## src/rtl/crc_frame_ctrl.sv

```systemverilog
// -----------------------------------------------------------------------------
// crc_frame_ctrl
//
// Sequencer in front of the shared crc_192bits engine. It packs WORDS input
// words of WORD_W bits into one 176-bit payload (first word in the MSBs),
// holds that payload stable on the engine input while the engine computes,
// captures the 192-bit payload+CRC codeword, checks that the engine echoed
// the payload unchanged, and presents the codeword downstream with
// valid/ready flow control.
//
// Parameters
//   WORD_W       input word width (16)
//   WORDS        words per payload (11); WORD_W*WORDS must be 176
//   CRC_LATENCY  clock edges from a stable crc_data_in to a valid
//                crc_data_out, counting the capture edge; must be >= 1
//
// Ports
//   clk           in   system clock, rising edge
//   rst           in   asynchronous reset, active-high
//   in_data       in   payload word
//   in_valid      in   in_data is valid
//   in_ready      out  a word is accepted this cycle if in_valid is high
//   in_abort      in   discard the partial payload (only while filling)
//   crc_data_in   out  payload driven into the engine's data_in
//   crc_data_out  in   codeword from the engine's data_out
//   out_data      out  captured codeword
//   out_valid     out  out_data is valid
//   out_ready     in   downstream accepts out_data
//   frame_cnt     out  number of delivered codewords, wraps at 16 bits
//   err_echo      out  sticky: engine returned a payload different from ours
// -----------------------------------------------------------------------------
module crc_frame_ctrl #(
    parameter int WORD_W      = 16,
    parameter int WORDS       = 11,
    parameter int CRC_LATENCY = 2
) (
    input  logic                         clk,
    input  logic                         rst,
    input  logic [WORD_W-1:0]            in_data,
    input  logic                         in_valid,
    output logic                         in_ready,
    input  logic                         in_abort,
    output logic [WORD_W*WORDS-1:0]      crc_data_in,
    input  logic [WORD_W*WORDS+16-1:0]   crc_data_out,
    output logic [WORD_W*WORDS+16-1:0]   out_data,
    output logic                         out_valid,
    input  logic                         out_ready,
    output logic [15:0]                  frame_cnt,
    output logic                         err_echo
);

    localparam int PAYLOAD_W = WORD_W * WORDS;
    localparam int CODE_W    = PAYLOAD_W + 16;
    localparam int IDX_W     = (WORDS > 1) ? $clog2(WORDS) : 1;
    localparam int CNT_W     = (CRC_LATENCY > 1) ? $clog2(CRC_LATENCY) : 1;

    localparam logic [IDX_W-1:0] LAST_IDX = IDX_W'(WORDS - 1);
    localparam logic [CNT_W-1:0] LAST_CNT = CNT_W'(CRC_LATENCY - 1);

    typedef enum logic [1:0] {
        FILL = 2'd0,
        WAIT = 2'd1,
        OUT  = 2'd2
    } state_t;

    state_t            state;
    state_t            next_state;
    logic [IDX_W-1:0]  word_idx;
    logic [CNT_W-1:0]  wait_cnt;

    logic              accept;
    logic              abort_fill;
    logic              last_word;
    logic              capture;
    logic              handshake;
    logic              echo_bad;

    // -------------------------------------------------------------------------
    // Next-state and strobe decode
    // -------------------------------------------------------------------------
    always_comb begin
        next_state = state;
        accept     = 1'b0;
        abort_fill = 1'b0;
        capture    = 1'b0;
        handshake  = 1'b0;

        case (state)
            FILL: begin
                // Abort wins over a word presented in the same cycle, so that
                // word is dropped rather than written into the new payload.
                if (in_abort) begin
                    abort_fill = 1'b1;
                end else if (in_valid) begin
                    accept = 1'b1;
                    if (word_idx == LAST_IDX) begin
                        next_state = WAIT;
                    end
                end
            end

            WAIT: begin
                if (wait_cnt == LAST_CNT) begin
                    capture    = 1'b1;
                    next_state = OUT;
                end
            end

            OUT: begin
                // out_ready only matters once the codeword is on offer.
                if (out_valid && out_ready) begin
                    handshake  = 1'b1;
                    next_state = FILL;
                end
            end

            default: begin
                next_state = FILL;
            end
        endcase
    end

    assign last_word = (word_idx == LAST_IDX);

    // The engine must return our payload verbatim in the upper bits.
    assign echo_bad = (crc_data_out[CODE_W-1:16] != crc_data_in);

    // Held low while reset is asserted; FILL is the reset state, so the
    // controller is ready as soon as reset is released.
    assign in_ready = (state == FILL) && !rst;

    // -------------------------------------------------------------------------
    // State register
    // -------------------------------------------------------------------------
    always_ff @(posedge clk or posedge rst) begin
        if (rst) begin
            state <= FILL;
        end else begin
            state <= next_state;
        end
    end

    // -------------------------------------------------------------------------
    // Fill side: word index and payload register
    // -------------------------------------------------------------------------
    always_ff @(posedge clk or posedge rst) begin
        if (rst) begin
            word_idx <= '0;
        end else if (abort_fill || handshake) begin
            word_idx <= '0;
        end else if (accept) begin
            word_idx <= last_word ? '0 : IDX_W'(word_idx + 1'b1);
        end
    end

    // Each accepted word overwrites only its own slot; the rest of the
    // payload keeps whatever it held, including the previous frame's words.
    always_ff @(posedge clk or posedge rst) begin
        if (rst) begin
            crc_data_in <= '0;
        end else if (accept) begin
            for (int k = 0; k < WORDS; k++) begin
                if (word_idx == IDX_W'(k)) begin
                    crc_data_in[PAYLOAD_W-1-WORD_W*k -: WORD_W] <= in_data;
                end
            end
        end
    end

    // -------------------------------------------------------------------------
    // Wait side: latency counter, cleared as the last word is accepted
    // -------------------------------------------------------------------------
    always_ff @(posedge clk or posedge rst) begin
        if (rst) begin
            wait_cnt <= '0;
        end else if (accept && last_word) begin
            wait_cnt <= '0;
        end else if (state == WAIT) begin
            wait_cnt <= CNT_W'(wait_cnt + 1'b1);
        end
    end

    // -------------------------------------------------------------------------
    // Output side: codeword capture, valid flag, frame counter, echo flag
    // -------------------------------------------------------------------------
    always_ff @(posedge clk or posedge rst) begin
        if (rst) begin
            out_data <= '0;
        end else if (capture) begin
            out_data <= crc_data_out;
        end
    end

    always_ff @(posedge clk or posedge rst) begin
        if (rst) begin
            out_valid <= 1'b0;
        end else if (capture) begin
            out_valid <= 1'b1;
        end else if (handshake) begin
            out_valid <= 1'b0;
        end
    end

    always_ff @(posedge clk or posedge rst) begin
        if (rst) begin
            frame_cnt <= '0;
        end else if (handshake) begin
            frame_cnt <= frame_cnt + 16'd1;
        end
    end

    always_ff @(posedge clk or posedge rst) begin
        if (rst) begin
            err_echo <= 1'b0;
        end else if (capture && echo_bad) begin
            err_echo <= 1'b1;
        end
    end

endmodule

```

## config.mk

```make
export PLATFORM = asap7
export DESIGN_NAME = crc_frame_ctrl
export DESIGN_NICKNAME = d
export VERILOG_FILES = /design/src/rtl/crc_frame_ctrl.sv
export SDC_FILE = /design/constraint.sdc
export NUM_CORES = 1
export LEC_CHECK = 0
export BUFFER_PORTS_ARGS = -buffer_cell BUFx2_ASAP7_75t_R
export CAP_MARGIN = 30
export CORE_MARGIN = 2.5
export CORE_UTILIZATION = 54
export CORNER = TC
export CTS_CLUSTER_DIAMETER = 5
export CTS_CLUSTER_SIZE = 25
export DETAILED_ROUTE_END_ITERATION = 8
export GPL_ROUTABILITY_DRIVEN = 0
export GPL_TIMING_DRIVEN = 0
export PLACE_DENSITY = 0.82
export SYNTH_ARGS = -nofsm -noshare
export SYNTH_HDL_FRONTEND = slang
export SYNTH_SLANG_ARGS = --single-unit
```

## constraint.sdc

```tcl
# times in ps, capacitances in fF
create_clock -name clk -period 1420 [get_ports clk]
set_input_delay 71 -clock clk [delete_from_list [all_inputs] [get_ports clk]]
set_output_delay 71 -clock clk [all_outputs]
set_load 0.5 [all_outputs]
```

==> flow_summary_export.csv, run 1 <==
group,metric,value,unit
floorplan,num_rows,84,
sta,rsz0062_at_grt,"no",
yosys,synth_seq_cells,393,
placed_design,placed_area,355,um^2
floorplan,ios,600,
sta,timing.final.hold_violations,0,
sta,fmax,2690,MHz
routing,vias,25200,
cells_and_area,stdcell_area,393,um^2
cells_and_area,regArea,149,um^2
global_routing,grt_overflow_total,0,
cts,htreeDepth,2,
sta,period_share,26.2,%
worst_hold_path,min_path_type,"in2reg",
cts,cts.path.max_buffers,3,
cells_and_area,most-common-layout-cells,"BUFx2 (919), INVx1 (402), DFFASRHQNx1 (393), TIEHIx1 (393), OA21x2 (371)",
yosys,synth_xor_area_share,9.75,%
sta,clock_skew,13.6,ps
sta,drv_slew,0,
job,drv_cap,0,
yosys,synthDistinctLibCells,24,
power,peakVddDrop,1.28,mV
power,power,877,uW
placed_design,dpl.hpwl,8850,um
cts,cts_tree,"built",
critical_path,worst_path_most_repeated_cell,"BUFx2",
power,pwr_density_cell,2230,nW/um^2
cts,clk_pin_slew,12,ps
cells_and_area,fillers,2317,
critical_path,cp.arrival,447,ps
yosys,yosysWarnings,1,
yosys,synthAdderAreaFrac,0,%
cells_and_area,multiInputGateArea,112,um^2
cells_and_area,final_layout_size_suffix_gt1_share,48.4,%
global_routing,grt_max_degree,57,
critical_path,worst-path-buf-inv,2,
sta,whs,3.09,ps
yosys,synthSimpleGateAreaFrac,11.0,%
routing,antenna_left,0,
placed_design,dp_cells,3117,
critical_path,cp-start-kind,"flop",
status,status,"finished, final reports clean",
cells_and_area,final_common_cell,"BUFx2",
critical_path,crit_chain,"AND4x1 > AND3x1 > BUFx2 > BUFx2 > AO21x1 > OA21x2",
floorplan,die-area,786,um^2
cts,cts_root_buf,"BUFx8",
placed_design,port_buffers,599,
sta,finalCriticalPeriod,372,ps
routing,route.detailed.drc,0,
critical_path,end_kind,"flop",
yosys,synthCells,1951,
critical_path,cp_data_required_time,1495,ps
cts,clkLatencyLatePin,104,ps
sta,setup_viol,0,
critical_path,crit_fanout,10,
global_routing,grt.total_usage,16.7,%
critical_path,worst-setup-path-type,"reg2reg",
routing,vias_per_cell,7.37,
cells_and_area,areaGrowthSynthToFinish,37.2,%
yosys,yosysSeqAreaShare,52.0,%
sta,max_slew_margin,54.4,%
cells_and_area,antenna_cells,0,
cts,cts_sinks,393,
critical_path,critPathSlowestCell,"DFFASRHQNx1",
critical_path,critical-path-top-delay-family,"simple AND/OR/NAND/NOR gates",
floorplan,die_h,28.0,um
routing,first_iter_violations,993,
global_routing,grt_first_pass_wirelength,15600,um
yosys,syn-mean-instance-area,0.147,um^2
routing,wl,11400,um
yosys,synth_comb_area_leader,"compound AO/OA/AOI/OAI gates",
sta,setup_tns,0,ps
cells_and_area,nNetsFinal,3425,
yosys,syn_area,286,um^2
routing,wire_per_inst,3.34,um
yosys,synth_compound_area_share,18.3,%
routing,first_pass_iters,6,
floorplan,die_w,28.0,um
cells_and_area,final_cells,3423,
cts,ctsResizeCount,0,
sta,tightest_slew,146,ps
power,p_leak,325,nW
critical_path,max_stage_delay,76,ps
floorplan,core_area,521,um^2
global_routing,grt_pass1_vias,22400,
cts,numCtsBuffers,52,
floorplan,initial_core_util,55.0,%
[metrics by stage]
| step | worst slack [ps] | util, % |
|---|---|---|
| 6_report | 1048 | 75.5 |
| 5_1_grt | 1046 | 75.5 |
| 4_1_cts | 1057 | 75.5 |
| 3_5_place_dp | 1049 | 68.3 |
| 3_3_place_gp | -56.2 | 67.7 |
| 2_1_floorplan | 255 | - |
[cell usage after synthesis]
cell / number / area (um^2)
INVx1: 403 / 17.6
DFFASRHQNx1: 393 / 149
OA21x2: 371 / 37.9
NAND2x1: 253 / 22.1
XNOR2x2: 172 / 27.6
AO21x1: 132 / 11.5
BUFx2: 106 / 7.73
OR4x1: 39 / 3.98
OR5x1: 21 / 2.45
OR3x1: 10 / 0.875
AND2x2: 9 / 0.787
AO22x1: 8 / 1.05
AND3x1: 6 / 0.525
OAI21x1: 5 / 0.583
OAI22x1: 5 / 0.729
NOR2x1: 4 / 0.350
AO221x1: 3 / 0.437
OR2x2: 3 / 0.262
OA211x2: 2 / 0.233
XNOR2x1: 2 / 0.350
AND4x1: 1 / 0.102
AOI21x1: 1 / 0.117
BUFx6f: 1 / 0.146
TIEHIx1: 1 / 0.0437
[where the power goes]
group	internal (mW)	total (mW)	leakage (nW)	switching, mW
Combinational	0.0908	0.173	232	0.0816
Sequential	0.238	0.253	60.9	0.0156
Clock	0.280	0.451	32.0	0.171
Total	0.609	0.877	325	0.268
[logic make-up after synthesis]
| family | Yosys count |
|---|---|
| flops | 393 |
| simple gates | 346 |
| buf+inv | 510 |
| xor+xnor | 174 |
| other cells | 1 |
| compound gates | 527 |
[state kept, by name, summed over array words and instances (netlist names)]
register,count
out_valid,1
crc_data_in,176
out_data,192
frame_cnt,16
state,2
err_echo,1
wait_cnt,1
word_idx,4
[timing repair]
action / 4_1_cts / 5_1_grt
setup buffers: 0 / 0
hold buffers: 207 / 2
hold endpoints to repair: 240 / 2
[worst register-to-register path: stages, from the launching register on]
cell         delay (ps)
DFFASRHQNx1          76
AND4x1               64
AND3x1               59
BUFx2                48
BUFx2                44
AO21x1               31
OA21x2               23
[layer usage]
layer	up-vias	GRT usage, %	wire, um
M1	8216	-	-
M2	13500	32.2	3090
M3	2937	33.0	5300
M4	506	10.4	2250
M5	14	6.92	799
M6	4	0	9
M7	-	0	4
[final cells by class]
cell class / instances / area share [%]
Tie cell: 393 / 4.37
Inverter: 403 / 4.50
Tap cell: 168 / 1.25
Clock inverter: 29 / 1.05
Multi-Input combinational cell: 1047 / 28.5
Timing Repair Buffer: 815 / 15.8
Buffer: 107 / 2.00
Sequential cell: 393 / 37.9
Clock buffer: 68 / 4.66
[worst paths after layout]
check	cells after the start	from	endpoint	slack, ps
setup / recovery	6	state[1]	crc_data_in[77]	1048
hold / removal	2	crc_data_out[64]	out_data[64]	3
setup reg to reg	6	state[1]	crc_data_in[77]	1048
hold reg to reg	1	out_valid	out_valid	63
max in group asynchronous	5	rst	out_data[39]	1221
min in group asynchronous	3	rst	out_data[174]	15
(Power assumes the default switching activity.)
==> run 2: changes to the inputs <==
- clock period: 1420 -> 390 ps (I/O delays scaled with it)
==> run 2 against run 1 <==
- the flow now finishes with violations (negative hold slack)
- critical path type unchanged
- critical endpoint is now crc_data_in[106]
- die area is the same
- global-route usage grew 2.5 points
- largest cell class unchanged
- maximum frequency shrank 3.6%
- utilization grew 9.2 points
==> flow_summary_export.csv, run 2 (synthesis results as in run 1) <==
group,metric,value,unit
status,status,"complete, but fails checks",
status,violations,"negative hold slack",
floorplan,ios,600,
cells_and_area,stdcell_area,441,um^2
floorplan,initial_core_util,55.0,%
global_routing,grt_pass1_vias,26000,
global_routing,grt_overflow_total,0,
global_routing,grt_max_degree,117,
cells_and_area,nNetsFinal,4051,
critical_path,worst-setup-path-type,"reg2reg",
routing,vias,31100,
cts,cts_sinks,393,
cells_and_area,areaGrowthSynthToFinish,54.0,%
cells_and_area,multiInputGateArea,112,um^2
critical_path,end_kind,"flop",
routing,vias_per_cell,7.66,
floorplan,die_h,28.0,um
sta,tightest_slew,319,ps
cells_and_area,most-common-layout-cells,"BUFx2 (1540), INVx1 (402), DFFASRHQNx1 (393), TIEHIx1 (393), OA21x2 (371)",
cells_and_area,largest_register_ffs,192,
power,power,3.50,mW
critical_path,cp_data_required_time,472,ps
sta,timing.final.hold_violations,1,
sta,setup_tns,0,ps
cts,clk_pin_slew,15,ps
cells_and_area,fillers,1558,
sta,period_share,98.9,%
sta,drv_slew,0,
cells_and_area,antenna_cells,0,
cts,cts_setup_buffers,0,
cells_and_area,top_register,"out_data",
placed_design,placed_area,354,um^2
routing,first_pass_iters,4,
job,drv_cap,0,
floorplan,core_area,521,um^2
sta,max_slew_margin,0.416,%
sta,finalCriticalPeriod,386,ps
routing,wire_per_inst,3.53,um
cells_and_area,final_core_util,84.7,%
floorplan,die-area,786,um^2
sta,rsz0062_at_grt,"no",
sta,clock_skew,13.5,ps
critical_path,cp-start-kind,"flop",
cts,cts_tree,"built",
cts,cts_root_buf,"BUFx8",
sta,setup_viol,0,
cts,numCtsBuffers,55,
routing,first_iter_violations,1222,
placed_design,dp_cells,3113,
power,p_leak,382,nW
critical_path,crit_fanout,10,
cts,cts.path.max_buffers,3,
placed_design,pre_cts_ws,30.4,ps
power,peakVddDrop,5.07,mV
cts,htreeDepth,2,
cells_and_area,final_layout_size_suffix_gt1_share,56.8,%
cells_and_area,regArea,149,um^2
routing,wl,14300,um
placed_design,port_buffers,599,
power,pwr_density_cell,7930,nW/um^2
placed_design,dpl.hpwl,8780,um
global_routing,grt_first_pass_wirelength,18000,um
worst_hold_path,min_path_type,"in2reg",
global_routing,grt.total_usage,19.2,%
sta,setup_ws,4.15,ps
cts,clkLatencyLatePin,106,ps
sta,whs,-1.87,ps
sta,fmax,2590,MHz
cells_and_area,final_cells,4053,
routing,antenna_left,0,
floorplan,die_w,28.0,um
cells_and_area,final_common_cell,"BUFx2",
critical_path,cp.arrival,467,ps
floorplan,num_rows,84,
routing,route.detailed.drc,0,
cells_and_area,reg_top3,"out_data: 192 flops, crc_data_in: 176 flops, frame_cnt: 16 flops",
==> run 2: cell types whose count changed in the layout (fill, tap and decap cells not counted), moves of 3 or more <==
| cell | delta |
|---|---|
| INVx6 | +4 |
| CKINVDCx6p67 | +4 |
| BUFx2 | +621 |
| CKINVDCx5p33 | +3 |
| BUFx10 | +6 |
| BUFx24 | -4 |
| BUFx16f | +4 |
| INVx4 | -5 |
| BUFx8 | -5 |
==> run 2: worst max-delay path, stage by stage (launching register included) <==
cell,delay [ps]
DFFASRHQNx1,78
AND4x1,64
AND3x1,57
BUFx2,48
BUFx2,42
AO21x1,27
OA21x2,23
BUFx2,18
==> run 2: what timing repair did <==
action / CTS / global route
hold buffers: 644 / 192
endpoints found under the hold margin: 505 / 192
endpoints found under the setup margin: 0 / 0
==> run 2: area by class of cell <==
type	count	area share, %
Sequential cell	393	33.8
Multi-Input combinational cell	1047	25.4
Clock buffer	67	4.40
Tie cell	393	3.90
Clock inverter	37	1.58
Inverter	403	4.03
Buffer	107	1.79
Timing Repair Buffer	1438	24.0
Tap cell	168	1.11
==> run 2: power breakdown <==
| group | switching (mW) | leakage, nW | internal [mW] | total (mW) |
|---|---|---|---|---|
| combinational | 0.344 | 285 | 0.389 | 0.733 |
| sequential | 0.0621 | 60.9 | 0.864 | 0.927 |
| clock | 0.722 | 35.8 | 1.11 | 1.84 |
==> run 2: path summary, 6_finish.rpt <==
| kind | start | to | slack, ps | depth (start not counted) |
|---|---|---|---|---|
| worst max-delay path | state[1] | crc_data_in[106] | 4 | 7 |
| min in group asynchronous | rst | out_data[172] | 10 | 6 |
| worst min register to register | out_valid | out_valid | 66 | 1 |
| worst max register to register | state[1] | crc_data_in[106] | 4 | 7 |
| max in group asynchronous | rst | crc_data_in[97] | 222 | 7 |
| worst min-delay path | crc_data_out[133] | out_data[133] | -2 | 5 |
==> run 2: routing by layer <==
layer	GRT usage (%)	wire length [um]	share of wire (%)
M4	12.0	3000	21
M5	9.37	1260	8.8
M6	0.123	47	0.33
M2	34.6	3230	23
M3	38.6	6740	47
M7	0.381	36	0.25
==> run 3: changes to the inputs <==
- REMOVE_ABC_BUFFERS: default -> 1
- clock period: 390 -> 420 ps (I/O delays scaled with it)
==> run 3 against run 2 <==
- the run ends with negative setup slack unresolved
- sequential share of layout area grew 0.54 points
- maximum frequency decreased by 10%
- global-route usage is 1.5 points lower
- largest power group unchanged
==> flow_summary_export.csv, run 3 (synthesis results as in run 1) <==
group,metric,value,unit
routing,vias_per_cell,7.70,
placed_design,dpl.hpwl,7380,um
sta,setup_ws,-9.38,ps
cts,numCtsBuffers,50,
sta,fmax,2330,MHz
sta,whs,1.77,ps
routing,vias,30200,
routing,wire_per_inst,3.43,um
status,violations,"negative setup slack",
global_routing,grt_pass1_vias,25500,
critical_path,max_stage_delay,135,ps
cts,clkLatencyLatePin,103,ps
floorplan,initial_core_util,55.0,%
floorplan,core_area,521,um^2
cells_and_area,final_layout_size_suffix_gt1_share,55.4,%
routing,wl_m4,2720,um
global_routing,grt_first_pass_wirelength,17000,um
sta,setup_viol,29,
critical_path,critPathSlowestCell,"NAND2x1",
floorplan,die_w,28.0,um
worst_hold_path,holdPathStages,5,
cts,cts_root_buf,"BUFx8",
sta,setup_tns,-116,ps
critical_path,crit_chain,"INVx1 > AND2x2 > NAND2x1 > OA21x2",
sta,tightest_slew,206,ps
power,peakVddDrop,4.87,mV
global_routing,grt_overflow_total,0,
sta,finalCriticalPeriod,429,ps
routing,first_pass_iters,4,
cts,clk_pin_slew,13,ps
critical_path,crit_fanout,35,
cells_and_area,final_common_cell,"BUFx2",
cells_and_area,largest_register_ffs,192,
job,drv_cap,0,
floorplan,die-area,786,um^2
routing,wl,13400,um
cells_and_area,areaGrowthSynthToFinish,51.5,%
cells_and_area,antenna_cells,0,
critical_path,cp-start-kind,"flop",
placed_design,placed_area,356,um^2
cts,htreeDepth,2,
floorplan,die_h,28.0,um
routing,dr_wl_m3,6500,um
sta,timing.final.hold_violations,0,
critical_path,cp.arrival,504,ps
cts,cts.path.max_buffers,3,
routing,top_layer,"M7",
placed_design,dp_cells,3056,
routing,wl_m2,3050,um
critical_path,end_kind,"flop",
power,p_leak,386,nW
sta,period_share,102,%
status,status,"complete, but fails checks",
floorplan,num_rows,84,
cells_and_area,fillers,1455,
critical_path,worst-setup-path-type,"reg2reg",
cells_and_area,stdcell_area,434,um^2
routing,first_iter_violations,1100,
critical_path,cp_data_required_time,495,ps
cells_and_area,nNetsFinal,3923,
cts,cts_sinks,393,
cells_and_area,most-common-layout-cells,"BUFx2 (1372), INVx1 (401), DFFASRHQNx1 (393), TIEHIx1 (393), OA21x2 (371)",
sta,clock_skew,14.0,ps
cells_and_area,final_cells,3916,
global_routing,grt.total_usage,17.7,%
cells_and_area,reg_top3,"out_data: 192 flops, crc_data_in: 176 flops, frame_cnt: 16 flops",
routing,route.detailed.drc,0,
worst_hold_path,min_path_type,"in2reg",
sta,drv_slew,0,
power,pwr_density_cell,6980,nW/um^2
routing,antenna_left,0,
floorplan,ios,600,
global_routing,grt_max_degree,61,
critical_path,worst-r2r-cell-count,4,
cells_and_area,top_register,"out_data",
sta,max_slew_margin,35.5,%
cts,cts_tree,"built",
placed_design,port_buffers,599,
-- run 3: changes by cell type in the layout (fill, tap and decap cells not counted), sizes merged --
cell     change
INV          -7
BUF        -122
CKINVDC      -8
-- run 3: layout make-up --
class	instances	area (um^2)	area share (%)
Tap cell	168	4.90	1.13
Inverter	403	17.7	4.07
Sequential cell	393	149	34.3
Timing Repair Buffer	1422	111	25.7
Multi-Input combinational cell	1047	112	25.9
Clock buffer	68	18.1	4.17
Clock inverter	22	3.56	0.819
Tie cell	393	17.2	3.96
-- run 3: what timing repair did --
item / CTS / global route
endpoints found under the setup margin: 77 / 58
gates resized for setup: 3 / 6
hold buffers: 632 / 134
setup buffers: 3 / 2
cloned: 0 / 0
pin swaps: 1 / 0
endpoints found under the hold margin: 556 / 133
-- run 3: stage by stage --
stage	power, mW	setup slack, ps	util [%]
floorplan	1.18	-1176	-
detailed placement	1.37	-22.0	68.4
global route	3.06	-4.80	83.4
CTS	2.91	11.9	81.5
finish	3.03	-9.38	83.4
global placement	1.36	-1466	66.2
-- run 3: critical path: cells and delay by family, from the launching register on --
kind | cells | cell delay, ps
AND/OR/NAND/NOR | 2 | 221
flip-flops | 1 | 82
AO/OA/AOI/OAI | 1 | 51
buffers and inverters | 1 | 34
-- run 3: power breakdown --
group	leakage, nW	switching (mW)	internal [mW]
logic	294	0.291	0.354
registers	60.9	0.0622	0.803
clock network	31.0	0.590	0.928
total	386	0.943	2.09
-- run 3: final timing paths --
path	startpoint	to	slack [ps]
worst max-delay path	word_idx[0]	crc_data_in[145]	-9
worst min-delay path	crc_data_out[27]	out_data[27]	2
worst max register to register	word_idx[0]	crc_data_in[145]	-9
worst min register to register	out_valid	out_valid	63
max in group asynchronous	rst	out_data[39]	228
min in group asynchronous	rst	out_data[18]	4
-- run 3: layer usage --
metal / up-vias / global-route usage, %
M1: 9208 / -
M2: 15500 / 31.9
M3: 4576 / 37.4
M4: 886 / 10.2
M5: 32 / 7.27
M6: 6 / 0
M7: - / 0
